==> config.mk <==
export PLATFORM = asap7
export DESIGN_NAME = plab2_proc_mem_arbiter
export DESIGN_NICKNAME = d
export VERILOG_FILES = /design/src/rtl/plab2_proc_mem_arbiter.sv
export SDC_FILE = /design/constraint.sdc
export NUM_CORES = 1
export LEC_CHECK = 0
export BUFFER_PORTS_ARGS = -buffer_cell BUFx4_ASAP7_75t_R
export CAP_MARGIN = 40
export CORE_MARGIN = 1.5
export CORE_UTILIZATION = 35
export CORNER = TC
export DETAILED_ROUTE_END_ITERATION = 12
export GPL_TIMING_DRIVEN = 0
export PLACE_DENSITY = 0.67
export SLEW_MARGIN = 20
export SYNTH_ARGS = -nofsm -noshare
export SYNTH_HDL_FRONTEND = slang
export SYNTH_SLANG_ARGS = --single-unit
==> constraint.sdc <==
# times in ps, capacitances in fF
create_clock -name clk -period 802 [get_ports clk]
set_input_delay 120.3 -clock clk [delete_from_list [all_inputs] [get_ports clk]]
set_output_delay 120.3 -clock clk [all_outputs]
set_load 2 [all_outputs]
==> src/rtl/plab2_proc_mem_arbiter.sv <==
// Two-to-one imem/dmem request arbiter with a one-entry request stage, per-port
// outstanding limits, domain tagging and source-tag based response steering.
module plab2_proc_mem_arbiter #(
  parameter int p_max_outstanding = 4,
  parameter int p_req_nbits       = 77,
  parameter int p_resp_nbits      = 45
) (
  input  logic                    clk,
  input  logic                    reset,

  input  logic [p_req_nbits-1:0]  imemreq_msg,
  input  logic                    imemreq_val,
  output logic                    imemreq_rdy,
  input  logic                    imemreq_domain,

  input  logic [p_req_nbits-1:0]  dmemreq_msg,
  input  logic                    dmemreq_val,
  output logic                    dmemreq_rdy,
  input  logic                    dmemreq_domain,

  output logic [p_resp_nbits-1:0] imemresp_msg,
  output logic                    imemresp_val,
  input  logic                    imemresp_rdy,

  output logic [p_resp_nbits-1:0] dmemresp_msg,
  output logic                    dmemresp_val,
  input  logic                    dmemresp_rdy,

  output logic [p_req_nbits-1:0]  memreq_msg,
  output logic                    memreq_val,
  input  logic                    memreq_rdy,
  output logic                    memreq_domain,

  input  logic [p_resp_nbits-1:0] memresp_msg,
  input  logic                    memresp_val,
  output logic                    memresp_rdy,

  output logic                    resp_err
);

  // Handshake: a transfer happens on a rising clk edge where val && rdy are
  // both high; val/msg are held by the sender until that edge.

  localparam int CW       = $clog2(p_max_outstanding + 1);
  localparam int REQ_TAG  = p_req_nbits - 4;   // opaque[7] in a request
  localparam int RESP_TAG = p_resp_nbits - 4;  // opaque[7] in a response
  localparam logic [CW:0] MAX_CNT = (CW + 1)'(p_max_outstanding);

  logic                   stage_val;
  logic [p_req_nbits-1:0] stage_msg;
  logic                   stage_domain;
  logic                   stage_src;
  logic                   last_grant;
  logic [CW-1:0]          icnt;
  logic [CW-1:0]          dcnt;

  logic          can_accept;
  logic          i_staged, d_staged;
  logic [CW:0]   i_pend, d_pend;
  logic          i_elig, d_elig;
  logic          i_gnt, d_gnt;
  logic          i_acc, d_acc, acc;
  logic [p_req_nbits-1:0] acc_msg;
  logic          acc_domain;
  logic          req_fire;
  logic          resp_dst, resp_drop, drop_fire;
  logic [p_resp_nbits-1:0] fwd_msg;
  logic          i_inc, i_dec, d_inc, d_dec;

  assign can_accept = !stage_val || memreq_rdy;

  // A request sitting in the stage is already in flight from its port's point
  // of view, so it counts against the limit before it reaches memory.
  assign i_staged = stage_val && !stage_src;
  assign d_staged = stage_val &&  stage_src;
  assign i_pend   = {1'b0, icnt} + {{CW{1'b0}}, i_staged};
  assign d_pend   = {1'b0, dcnt} + {{CW{1'b0}}, d_staged};
  assign i_elig   = imemreq_val && (i_pend < MAX_CNT);
  assign d_elig   = dmemreq_val && (d_pend < MAX_CNT);

  assign i_gnt = i_elig && (!d_elig ||  last_grant);
  assign d_gnt = d_elig && (!i_elig || !last_grant);

  assign imemreq_rdy = reset && i_gnt && can_accept;
  assign dmemreq_rdy = reset && d_gnt && can_accept;

  assign i_acc      = imemreq_val && imemreq_rdy;
  assign d_acc      = dmemreq_val && dmemreq_rdy;
  assign acc        = i_acc || d_acc;
  assign acc_msg    = d_acc ? dmemreq_msg : imemreq_msg;
  assign acc_domain = d_acc ? dmemreq_domain : imemreq_domain;

  assign memreq_val    = stage_val;
  assign memreq_msg    = stage_msg;
  assign memreq_domain = stage_domain;
  assign req_fire      = stage_val && memreq_rdy;

  // Responses whose port has nothing outstanding are swallowed and flagged.
  assign resp_dst  = memresp_msg[RESP_TAG];
  assign resp_drop = resp_dst ? (dcnt == '0) : (icnt == '0);
  assign fwd_msg   = {memresp_msg[p_resp_nbits-1:RESP_TAG+1], 1'b0,
                      memresp_msg[RESP_TAG-1:0]};

  assign imemresp_msg = fwd_msg;
  assign dmemresp_msg = fwd_msg;
  assign imemresp_val = reset && memresp_val && !resp_dst && !resp_drop;
  assign dmemresp_val = reset && memresp_val &&  resp_dst && !resp_drop;
  assign memresp_rdy  = reset && (resp_drop || (resp_dst ? dmemresp_rdy : imemresp_rdy));
  assign drop_fire    = memresp_val && memresp_rdy && resp_drop;

  assign i_inc = req_fire && !stage_src;
  assign d_inc = req_fire &&  stage_src;
  assign i_dec = imemresp_val && imemresp_rdy;
  assign d_dec = dmemresp_val && dmemresp_rdy;

  always_ff @(posedge clk or negedge reset) begin
    if (!reset) begin
      stage_val    <= 1'b0;
      stage_msg    <= '0;
      stage_domain <= 1'b0;
      stage_src    <= 1'b0;
      last_grant   <= 1'b1;
      icnt         <= '0;
      dcnt         <= '0;
      resp_err     <= 1'b0;
    end else begin
      if (acc) begin
        stage_val    <= 1'b1;
        stage_msg    <= {acc_msg[p_req_nbits-1:REQ_TAG+1], d_acc, acc_msg[REQ_TAG-1:0]};
        stage_domain <= acc_domain;
        stage_src    <= d_acc;
        last_grant   <= d_acc;
      end else if (req_fire) begin
        stage_val <= 1'b0;
      end

      case ({i_inc, i_dec})
        2'b10:   icnt <= icnt + CW'(1);
        2'b01:   icnt <= icnt - CW'(1);
        default: icnt <= icnt;
      endcase

      case ({d_inc, d_dec})
        2'b10:   dcnt <= dcnt + CW'(1);
        2'b01:   dcnt <= dcnt - CW'(1);
        default: dcnt <= dcnt;
      endcase

      // Registered so the drop indication is a clean one-cycle pulse.
      resp_err <= drop_fire;
    end
  end

endmodule
Yosys cells after proc, flatten, opt, wreduce, memory -nomap -nowiden
Index checks and enable logic that the tools add are counted.
Storage, ports and cells
  register bits after elaboration: 88
  input bits: 209
Cells by class
  add/sub/neg operators: 6
  magnitude comparators: 2
  eq/ne operators: 4
  multiplexer cells: 8
  reduce and logical (&&, ||, !) cells: 42
Operators with widths (count)
  77-bit two-way mux: 1
  1-bit logical AND: 25
  3-bit one-hot mux with 2 select lines: 2
  3-bit by 1-bit adder with 4-bit output: 2
  4-bit by 3-bit < comparator with 1-bit output, second input constant: 2
  1-bit zero test: 7
  3-bit by 1-bit adder with 3-bit output, second input constant: 2
  3-bit zero test: 2
  2-bit nonzero test: 3
  3-bit by 1-bit subtractor with 3-bit output, second input constant: 2
  1-bit logical OR: 5
  1-bit two-way mux: 5
  2-bit by 1-bit equality test with 1-bit output, second input constant: 2
  2-bit equality test, second input constant: 2

Depth between registers and ports, before layout
Gate-level depths: netlist of the first run.
  depth in word-level cells: 13
  mapped depth: 9
  gate-level depth less buffers: 6

Least setup slack after synthesis of the first run
Ideal clock, no wire load.
  path kind: input -> output
  from: input port reset
  to: output port dmemreq_rdy
  arrival: 255.8 ps
  required time: 681.7 ps
  setup slack: 425.9 ps
  stages: 6
  path buffers: 2
  cells stage by stage: OA21x2 > AND3x2 > OAI21x1 > INVx3 > BUFx6f > BUFx12f
On the way
  longest elaborated chain between the ends: 2
RTL lines
  start: declaration: RTL line 9  | input logic reset,
  1-bit logical AND (2 in series): RTL line 85  | assign dmemreq_rdy = reset && d_gnt && can_accept;
  end: declaration: RTL line 18  | output logic dmemreq_rdy,
No other way between the ends.

Final worst setup path of the first run
Same ends and word-level chain as after synthesis.

==> results.sh, run 1 <==
export IMPL_slew_viol_final=0
export IMPL_p_comb_frac=0.559
export IMPL_switching_share=0.342
export IMPL_io_pin_count=384
export IMPL_yosys_warnings=1
export IMPL_crit_arrival_ps=390
export IMPL_synth_fa_ha_area_frac=0
export IMPL_grt_usage=0.0889
export IMPL_required_ps=682
export IMPL_placed_area_um2=122
export IMPL_crit_path_max_fanout=44
export IMPL_nets=1309
export IMPL_synthXorXnorAreaFrac=0.0159
export IMPL_cp_top_family="buffers and inverters"
export IMPL_clock_latency_ps=65
export IMPL_status="finished, final reports clean"
export IMPL_synth_common_cells="BUFx2 (117), DFFASRHQNx1 (87), INVx1 (85)"
export IMPL_vdd_drop_max_v=0.00189
export IMPL_crit_chain="BUFx4 -> BUFx24 -> OA21x2 -> AND3x2 -> OAI21x1 -> INVx3 -> BUFx6f -> BUFx12f -> BUFx4"
export IMPL_clockBufferDepth=2
export IMPL_grt_pass1_wl_um=3650
export IMPL_finalHoldViolCount=0
export IMPL_worst_path_buf_inv=6
export IMPL_maxCapViolations=0
export IMPL_fillerInstances=1337
export IMPL_synth_comb_area_leader="compound AO/OA/AOI/OAI gates"
export IMPL_cts_num_sinks=87
export IMPL_fin_area_um2=125
export IMPL_num_vias=7042
export IMPL_fmax_mhz=1960
export IMPL_ff_latch_area_um2=33.0
export IMPL_netlist_area_um2=80.7
export IMPL_drt_wl_total_um=2500
export IMPL_cts_resized=0
export IMPL_post_cts_setup_buffer_count=0
export IMPL_clk_pin_slew_ps=26
export IMPL_dr_pass1_iters=4
export IMPL_synth_compound_area_share=0.206
export IMPL_syn2layout_area_growth_pct=54.3
export IMPL_wl_per_cell_um=2.06
export IMPL_yosys_most_used_dff="DFFASRHQNx1"
export IMPL_synthSimpleGateAreaFrac=0.200
export IMPL_slew_headroom=0.741
export IMPL_n_antenna_cell=0
export IMPL_post_synth_top_count_cell="BUFx2"
export IMPL_netSwitchingPower_uw=271
export IMPL_core_area_um2=225
export IMPL_die_h_um=18.2
export IMPL_fin_crit_sh=0.637
export IMPL_sequentialPowerShare=0.341
export IMPL_grt_ovfl_total=0
export IMPL_start_kind="primary input"
export IMPL_yosysTopAreaCellShare=0.409
export IMPL_async_flop_share=1.00
export IMPL_fin_util=0.555
export IMPL_cts_hold_fix_buffers=0
export IMPL_setup_violations=0
export IMPL_power_uw=792
export IMPL_hpwl_um=2060
export IMPL_crit_type="in -> out"
export IMPL_drc=0
export IMPL_grt_max_degree=93
export IMPL_die_area_um2=331
export IMPL_clockRootBuffer="BUFx4"
export IMPL_final_setup_tns_ps=0
export IMPL_ys_seq_area_frac=0.409
export IMPL_drt_iter0_markers=91
export IMPL_syn_inst=665
export IMPL_cp_slowest_stage_delay_ps=35
export IMPL_post_route_min_period_ps=511
export IMPL_cts_tree="built"
export IMPL_via_per_inst=5.80
export IMPL_p_int_uw=521
export IMPL_layout_drive_gt1_share=0.595
export IMPL_multi_input_area_um2=34.1
export IMPL_critPathCaptureType="output pin"
export IMPL_synth_area_leader_cell="DFFASRHQNx1"
export IMPL_ys_types=27
export IMPL_p_clk_frac=0.100
export IMPL_cpMostUsedCell="BUFx4"
export IMPL_routabilityCongestion=0.544
export IMPL_worst_pin_slew_ps=83.0
export IMPL_rsz0062_at_grt="false"
export IMPL_cpMaxStageDelayCell="BUFx24"
export IMPL_leakage_nw=106
export IMPL_synth_area_per_cell_um2=0.121
export IMPL_clock_skew_final_ps=4.20
export IMPL_synthTopCellsByArea="DFFASRHQNx1 (41%), BUFx2 (11%), OA21x2 (10%), AO21x1 (9.1%), AND2x2 (9.0%)"
export IMPL_grt_pass1_vias=6765
export IMPL_htreeDepth=3
export IMPL_die_width_um=18.2
export IMPL_cts_made_buffers=9
export IMPL_io_buffer_count=335
export IMPL_std_cell_rows=55
export IMPL_power_density_nw_per_um2=6360
export IMPL_start_util=0.359
export IMPL_hold_class="in -> async"
export IMPL_detail_route_antenna_nets=0
export IMPL_ys_ff_latch=87
## final cells by class
cell class,instances,area share
tie,89,0.0313
buffer,127,0.0779
timing repair buffer,337,0.282
tap,110,0.0258
clock buffer,14,0.0128
multi-input combinational,362,0.274
sequential,87,0.265
inverter,87,0.0309
clock inverter,2,0.00129
## registers in the layout, indices dropped and copies added (netlist names)
name	cells
dcnt	3
resp_err	1
icnt	3
memreq_domain	1
last_grant	1
memreq_val	1
memreq_msg	77
## logic make-up after synthesis
family	count (synthesis)
compound gates	172
flops	87
xor+xnor	8
buf+inv	214
simple gates	182
other cells	2
## power by group through the flow
stage / combinational (mW) / clock, mW / sequential (mW)
global placement: 0.445 / 0 / 0.273
floorplan: 0.289 / 0 / 0.268
detailed placement: 0.446 / 0 / 0.274
finish: 0.443 / 0.0795 / 0.270
global route: 0.466 / 0.0851 / 0.274
CTS: 0.447 / 0.0816 / 0.271
## path summary, 6_finish.rpt
check	slack, ps	cells after the start	to	from
max	291	9	dmemreq_rdy	reset
min in group clk	69	2	memreq_msg[46]	memreq_msg[46]
max reg2reg	482	8	memreq_msg[48]	memreq_msg[73]
min	50	1	icnt[0]	reset
min reg2reg	69	2	memreq_msg[46]	memreq_msg[46]
max in group asynchronous	646	3	memreq_msg[23]	reset
## metal layers
layer	global-route usage	wire length, µm	vias to the layer above
M7	0	0	-
M6	0	0	0
M5	0.0597	301	0
M4	0.0553	371	251
M3	0.149	975	573
M2	0.182	854	3462
M1	-	-	2756
## cells in the final DEF (no fill, tap or decap)
cell type	instances
OA31x2	1
AO31x2	1
BUFx2	119
INVx4	1
INVx2	1
INVx1	85
AND3x2	1
TIEHIx1	87
OAI21x1	4
AND4x1	3
NOR2x1	4
INVx3	2
BUFx3	7
NAND2x1	82
AOI21x1	1
OA21x2	81
TIELOx1	2
OR4x1	1
NOR3x1	2
AO21x1	84
BUFx8	3
XNOR2x2	8
DFFASRHQNx1	87
BUFx4	344
AND2x2	83
AND5x1	1
BUFx6f	2
AND3x1	2
OR3x1	3
BUFx24	2
BUFx12f	1
## stage by stage
stage	hold slack [ps]	setup WS [ps]	std cells
2_1_floorplan	66.6	426	752
3_3_place_gp	70.0	232	1197
3_5_place_dp	70.5	230	1197
4_1_cts	67.8	227	1213
5_1_grt	44.0	270	1215
6_report	50.2	291	1215
(Power assumes the default switching activity.)
==> run 2: changes to the inputs <==
--- a/config.mk
+++ b/config.mk
@@ -12,7 +12,7 @@
 export CORNER = TC
 export DETAILED_ROUTE_END_ITERATION = 12
 export GPL_TIMING_DRIVEN = 0
-export PLACE_DENSITY = 0.67
+export PLACE_DENSITY = 0.69
 export SLEW_MARGIN = 20
 export SYNTH_ARGS = -nofsm -noshare
 export SYNTH_HDL_FRONTEND = slang
==> constraint.sdc (replaced) <==
# times in ps, capacitances in fF
create_clock -name clk -period 430 [get_ports clk]
set_input_delay 64.5 -clock clk [delete_from_list [all_inputs] [get_ports clk]]
set_output_delay 64.5 -clock clk [all_outputs]
set_load 2 [all_outputs]
==> run 2 against run 1 <==
  * Global-route usage is essentially flat
  * Sequential power is 86% higher
  * Critical endpoint unchanged
  * Register-to-register slack worse by 370 ps
  * Clock power up 85%
  * Total power grew 87%
  * First-iteration DRC count decreased by 4.4%
  * Combinational power is 87% higher
  * Count of clock-buffer cells in the layout fell by 2
  * Core utilization fell by 0.19 points
  * Largest power group unchanged
  * Cell area shrank 0.35%
  * Wire length fell by 0.56%
==> results.sh, run 2 (synthesized netlist as in run 1, its figures left out) <==
export IMPL_setup_violations=0
export IMPL_io_pin_count=384
export IMPL_leakage_nw=105
export IMPL_post_route_min_period_ps=418
export IMPL_cp_slowest_stage_delay_ps=46
export IMPL_routabilityCongestion=0.551
export IMPL_grt_pass1_vias=6850
export IMPL_finalHoldViolCount=0
export IMPL_largest_register_ffs=77
export IMPL_critPathCaptureType="output pin"
export IMPL_multi_input_area_um2=34.1
export IMPL_dp_cells=1197
export IMPL_ff_latch_area_um2=33.0
export IMPL_layout_drive_gt1_share=0.596
export IMPL_slew_headroom=0.372
export IMPL_drc=0
export IMPL_n_antenna_cell=0
export IMPL_cpMaxStageDelayCell="BUFx6f"
export IMPL_dp_slack_ps=-39.6
export IMPL_required_ps=366
export IMPL_slew_viol_final=0
export IMPL_hpwl_um=2050
export IMPL_worst_pin_slew_ps=201
export IMPL_grt_pass1_wl_um=3650
export IMPL_clk_pin_slew_ps=27
export IMPL_fin_crit_sh=0.972
export IMPL_cpMostUsedCell="BUFx6f"
export IMPL_std_cell_rows=55
export IMPL_fmax_mhz=2390
export IMPL_num_vias=6992
export IMPL_crit_chain="BUFx6f -> OA21x2 -> AND3x2 -> OAI21x1 -> INVx3 -> BUFx6f -> BUFx12f -> BUFx4"
export IMPL_hold_class="in -> async"
export IMPL_detail_route_antenna_nets=0
export IMPL_drt_wl_total_um=2490
export IMPL_crit_arrival_ps=353
export IMPL_fin_area_um2=124
export IMPL_status="finished, final reports clean"
export IMPL_start_util=0.359
export IMPL_nets=1312
export IMPL_power_density_nw_per_um2=11900
export IMPL_die_width_um=18.2
export IMPL_wl_per_cell_um=2.04
export IMPL_grt_max_degree=93
export IMPL_worst_slack_ps=12.2
export IMPL_final_instance_count_excl_fill=1218
export IMPL_layout_common_cells="BUFx4 (343), BUFx2 (118), DFFASRHQNx1 (87), TIEHIx1 (87), INVx1 (85)"
export IMPL_clockRootBuffer="BUFx4"
export IMPL_cts_num_sinks=87
export IMPL_via_per_inst=5.74
export IMPL_io_buffer_count=335
export IMPL_worst_path_buf_inv=5
export IMPL_clock_skew_final_ps=4.61
export IMPL_cts_tree="built"
export IMPL_cp_top_family="buffers and inverters"
export IMPL_final_common_cell="BUFx4"
export IMPL_cts_made_buffers=9
export IMPL_vdd_drop_max_v=0.00349
export IMPL_whs_ps=4.16
export IMPL_syn2layout_area_growth_pct=53.8
export IMPL_start_kind="primary input"
export IMPL_grt_ovfl_total=0
export IMPL_dr_pass1_iters=4
export IMPL_power_mw=1.48
export IMPL_placed_area_um2=122
export IMPL_die_h_um=18.2
export IMPL_clock_latency_ps=65
export IMPL_drt_iter0_markers=87
export IMPL_htreeDepth=3
export IMPL_fillerInstances=1281
export IMPL_die_area_um2=331
export IMPL_crit_type="in -> out"
export IMPL_core_area_um2=225
export IMPL_clockBufferDepth=2
export IMPL_grt_usage=0.0890
export IMPL_crit_path_max_fanout=92
export IMPL_maxCapViolations=0
## run 2: cell types whose count changed in the layout (fill, tap and decap cells not counted), sizes merged
| cell | delta |
|---|---|
| INV | +2 |
| BUF | +1 |
## run 2: worst paths after layout
kind / startpoint / end / slack, ps / cells past startpoint
worst max-delay path: reset / dmemreq_rdy / 12 / 8
worst min-delay path: reset / memreq_msg[9] / 4 / 1
worst max register to register: dcnt[1] / memreq_msg[14] / 109 / 8
worst min register to register: memreq_msg[46] / memreq_msg[46] / 69 / 2
max in group asynchronous: reset / last_grant / 339 / 1
min in group clk: memreq_rdy / memreq_val / 14 / 2
## run 2: through the flow
stage | setup TNS [ps] | util
after detailed placement | -211 | 0.543
after global routing | -0.00966 | 0.553
after floorplan | 0 | -
after CTS | 0 | 0.551
after global placement | -122 | 0.543
final | 0 | 0.553
## run 2: timing repair
action,in CTS,in global routing
gates resized for setup,3,0
setup buffers,0,5
endpoints found under the setup margin,1,1
hold buffers,0,0
cloned,0,0
## run 2: power by group
part / total [mW] / switching [mW] / internal, mW
Sequential: 0.501 / 0.0851 / 0.416
Combinational: 0.830 / 0.338 / 0.492
Clock: 0.147 / 0.0856 / 0.0618
Total: 1.48 / 0.509 / 0.970
## run 2: final cells by class
type	count	share of cell area
multi-input combinational	362	0.275
tap	110	0.0258
inverter	87	0.0310
tie	89	0.0314
clock buffer	12	0.0110
clock inverter	4	0.00270
sequential	87	0.266
buffer	127	0.0781
timing repair buffer	340	0.279
## run 2: layer usage
layer  GRT usage  wire length (µm)
M3         0.150               974
M2         0.167               783
M6             0                 0
M4        0.0635               381
M5        0.0664               349
M7             0                 0
==> run 3: changes to the inputs <==
--- a/config.mk
+++ b/config.mk
@@ -10,6 +10,7 @@
 export CORE_MARGIN = 1.5
 export CORE_UTILIZATION = 35
 export CORNER = TC
+export CTS_BUF_LIST = BUFx2_ASAP7_75t_R BUFx4_ASAP7_75t_R BUFx8_ASAP7_75t_R
 export DETAILED_ROUTE_END_ITERATION = 12
 export GPL_TIMING_DRIVEN = 0
 export PLACE_DENSITY = 0.69
==> run 3 against run 2 <==
  * Cell area down 0.12%
  * Global-route usage is essentially flat
  * Sequential power about the same
  * Final cell count unchanged
  * Count of clock-buffer cells in the layout shrank 1
  * Critical endpoint unchanged
  * Wire length grew 0.12%
  * Clock skew is 0.14 ps lower
  * Critical path depth unchanged
  * Fmax up 0.17%
  * Via count about the same
  * Worst hold slack about the same
==> results.sh, run 3 (synthesized netlist as in run 1, its figures left out) <==
export IMPL_status="finished, final reports clean"
export IMPL_finalHoldViolCount=0
export IMPL_vdd_drop_max_v=0.00349
export IMPL_setup_violations=0
export IMPL_std_cell_rows=55
export IMPL_layout_drive_gt1_share=0.596
export IMPL_maxCapViolations=0
export IMPL_slew_headroom=0.365
export IMPL_crit_arrival_ps=353
export IMPL_fillerInstances=1283
export IMPL_drc=0
export IMPL_die_h_um=18.2
export IMPL_largest_register_ffs=77
export IMPL_crit_path_max_fanout=92
export IMPL_critPathCaptureType="output pin"
export IMPL_clk_pin_slew_ps=27
export IMPL_num_vias=6997
export IMPL_grt_max_degree=93
export IMPL_grt_ovfl_total=0
export IMPL_power_density_nw_per_um2=11900
export IMPL_routabilityCongestion=0.551
export IMPL_rsz0062_at_grt="false"
export IMPL_final_setup_tns_ps=0
export IMPL_grt_usage=0.0891
export IMPL_cts_tree="built"
export IMPL_cpMostUsedCell="BUFx6f"
export IMPL_io_buffer_count=335
export IMPL_die_area_um2=331
export IMPL_post_route_min_period_ps=417
export IMPL_io_pin_count=384
export IMPL_core_area_um2=225
export IMPL_clock_skew_final_ps=4.47
export IMPL_cpMaxStageDelayCell="BUFx6f"
export IMPL_placed_area_um2=122
export IMPL_crit_chain="BUFx6f -> OA21x2 -> AND3x2 -> OAI21x1 -> INVx3 -> BUFx6f -> BUFx12f -> BUFx4"
export IMPL_htreeDepth=3
export IMPL_required_ps=366
export IMPL_n_antenna_cell=0
export IMPL_cts_num_sinks=87
export IMPL_dr_pass1_iters=4
export IMPL_cts_made_buffers=9
export IMPL_start_kind="primary input"
export IMPL_slew_viol_final=0
export IMPL_start_util=0.359
export IMPL_fin_area_um2=124
export IMPL_wl_per_cell_um=2.05
export IMPL_fmax_mhz=2400
export IMPL_grt_pass1_wl_um=3650
export IMPL_nets=1312
export IMPL_cts_hold_fix_buffers=0
export IMPL_via_per_inst=5.74
export IMPL_hpwl_um=2050
export IMPL_worst_pin_slew_ps=203
export IMPL_die_width_um=18.2
export IMPL_drt_wl_total_um=2490
export IMPL_detail_route_antenna_nets=0
export IMPL_layout_common_cells="BUFx4 (343), BUFx2 (118), DFFASRHQNx1 (87), TIEHIx1 (87), INVx1 (85)"
export IMPL_drt_iter0_markers=81
export IMPL_final_common_cell="BUFx4"
export IMPL_fin_crit_sh=0.970
export IMPL_clockBufferDepth=2
export IMPL_grt_pass1_vias=6849
export IMPL_clockRootBuffer="BUFx4"
export IMPL_leakage_nw=105
export IMPL_hold_class="in -> async"
export IMPL_clock_latency_ps=65
export IMPL_crit_type="in -> out"
export IMPL_syn2layout_area_growth_pct=53.6
export IMPL_cp_slowest_stage_delay_ps=46
-- run 3: cell types whose count changed in the layout (fill, tap and decap cells not counted) --
cell | before | now
BUFx10 | 1 | 0
INVx2 | 1 | 2
-- run 3: routing by layer --
layer	routed length, µm	GRT usage	share of wire	vias up
M7	0	0	0	-
M6	0	0	0	4
M5	348	0.0664	0.14	6
M4	380	0.0635	0.15	267
M3	977	0.150	0.39	553
M2	785	0.167	0.32	3405
M1	-	-	-	2762
-- run 3: power by group --
group | internal [mW] | switching, mW
combinational | 0.492 | 0.338
clock | 0.0527 | 0.0857
sequential | 0.416 | 0.0851
total | 0.961 | 0.509
-- run 3: critical path, delay by kind of cell --
kind	cells	cell delay, ps
simple gates	1	32
buf+inv	5	144
compound gates	2	75
-- run 3: layout make-up --
type / instances / area (µm²) / share of cell area
repair buffers: 340 / 34.7 / 0.280
multi-input cells: 362 / 34.1 / 0.275
flip-flops and latches: 87 / 33.0 / 0.266
plain buffers: 127 / 9.70 / 0.0782
tie cells: 89 / 3.89 / 0.0314
inverters: 87 / 3.85 / 0.0311
well taps: 110 / 3.21 / 0.0259
clock buffers: 11 / 1.17 / 0.00941
clock inverters: 5 / 0.394 / 0.00318
-- run 3: final timing paths --
kind / to / startpoint / cells past startpoint / slack [ps]
max in group asynchronous: last_grant / reset / 1 / 338
min in group clk: memreq_val / memreq_rdy / 2 / 14
setup reg to reg: memreq_msg[34] / dcnt[0] / 8 / 110
hold reg to reg: memreq_msg[46] / memreq_msg[46] / 2 / 69
hold / removal: memreq_msg[9] / reset / 1 / 4
setup / recovery: dmemreq_rdy / reset / 8 / 13
-- run 3: stage by stage --
stage / worst slack, ps / hold slack, ps / util / cells / power, mW
final: 12.9 / 4.19 / 0.552 / 1218 / 1.47
after global routing: 0.184 / 6.42 / 0.552 / 1218 / 1.53
after CTS: 3.88 / 10.9 / 0.550 / 1213 / 1.48
after detailed placement: -39.6 / 70.2 / 0.543 / 1197 / 1.34
after global placement: -35.8 / 70.1 / 0.543 / 1197 / 1.34
after floorplan: 143 / 37.8 / - / 752 / 1.04
-- run 3: repair_timing --
item                       in CTS  in global routing
setup endpoints to repair       1                  1
resized for setup               3                  0
setup buffers                   0                  5
cloned                          0                  0
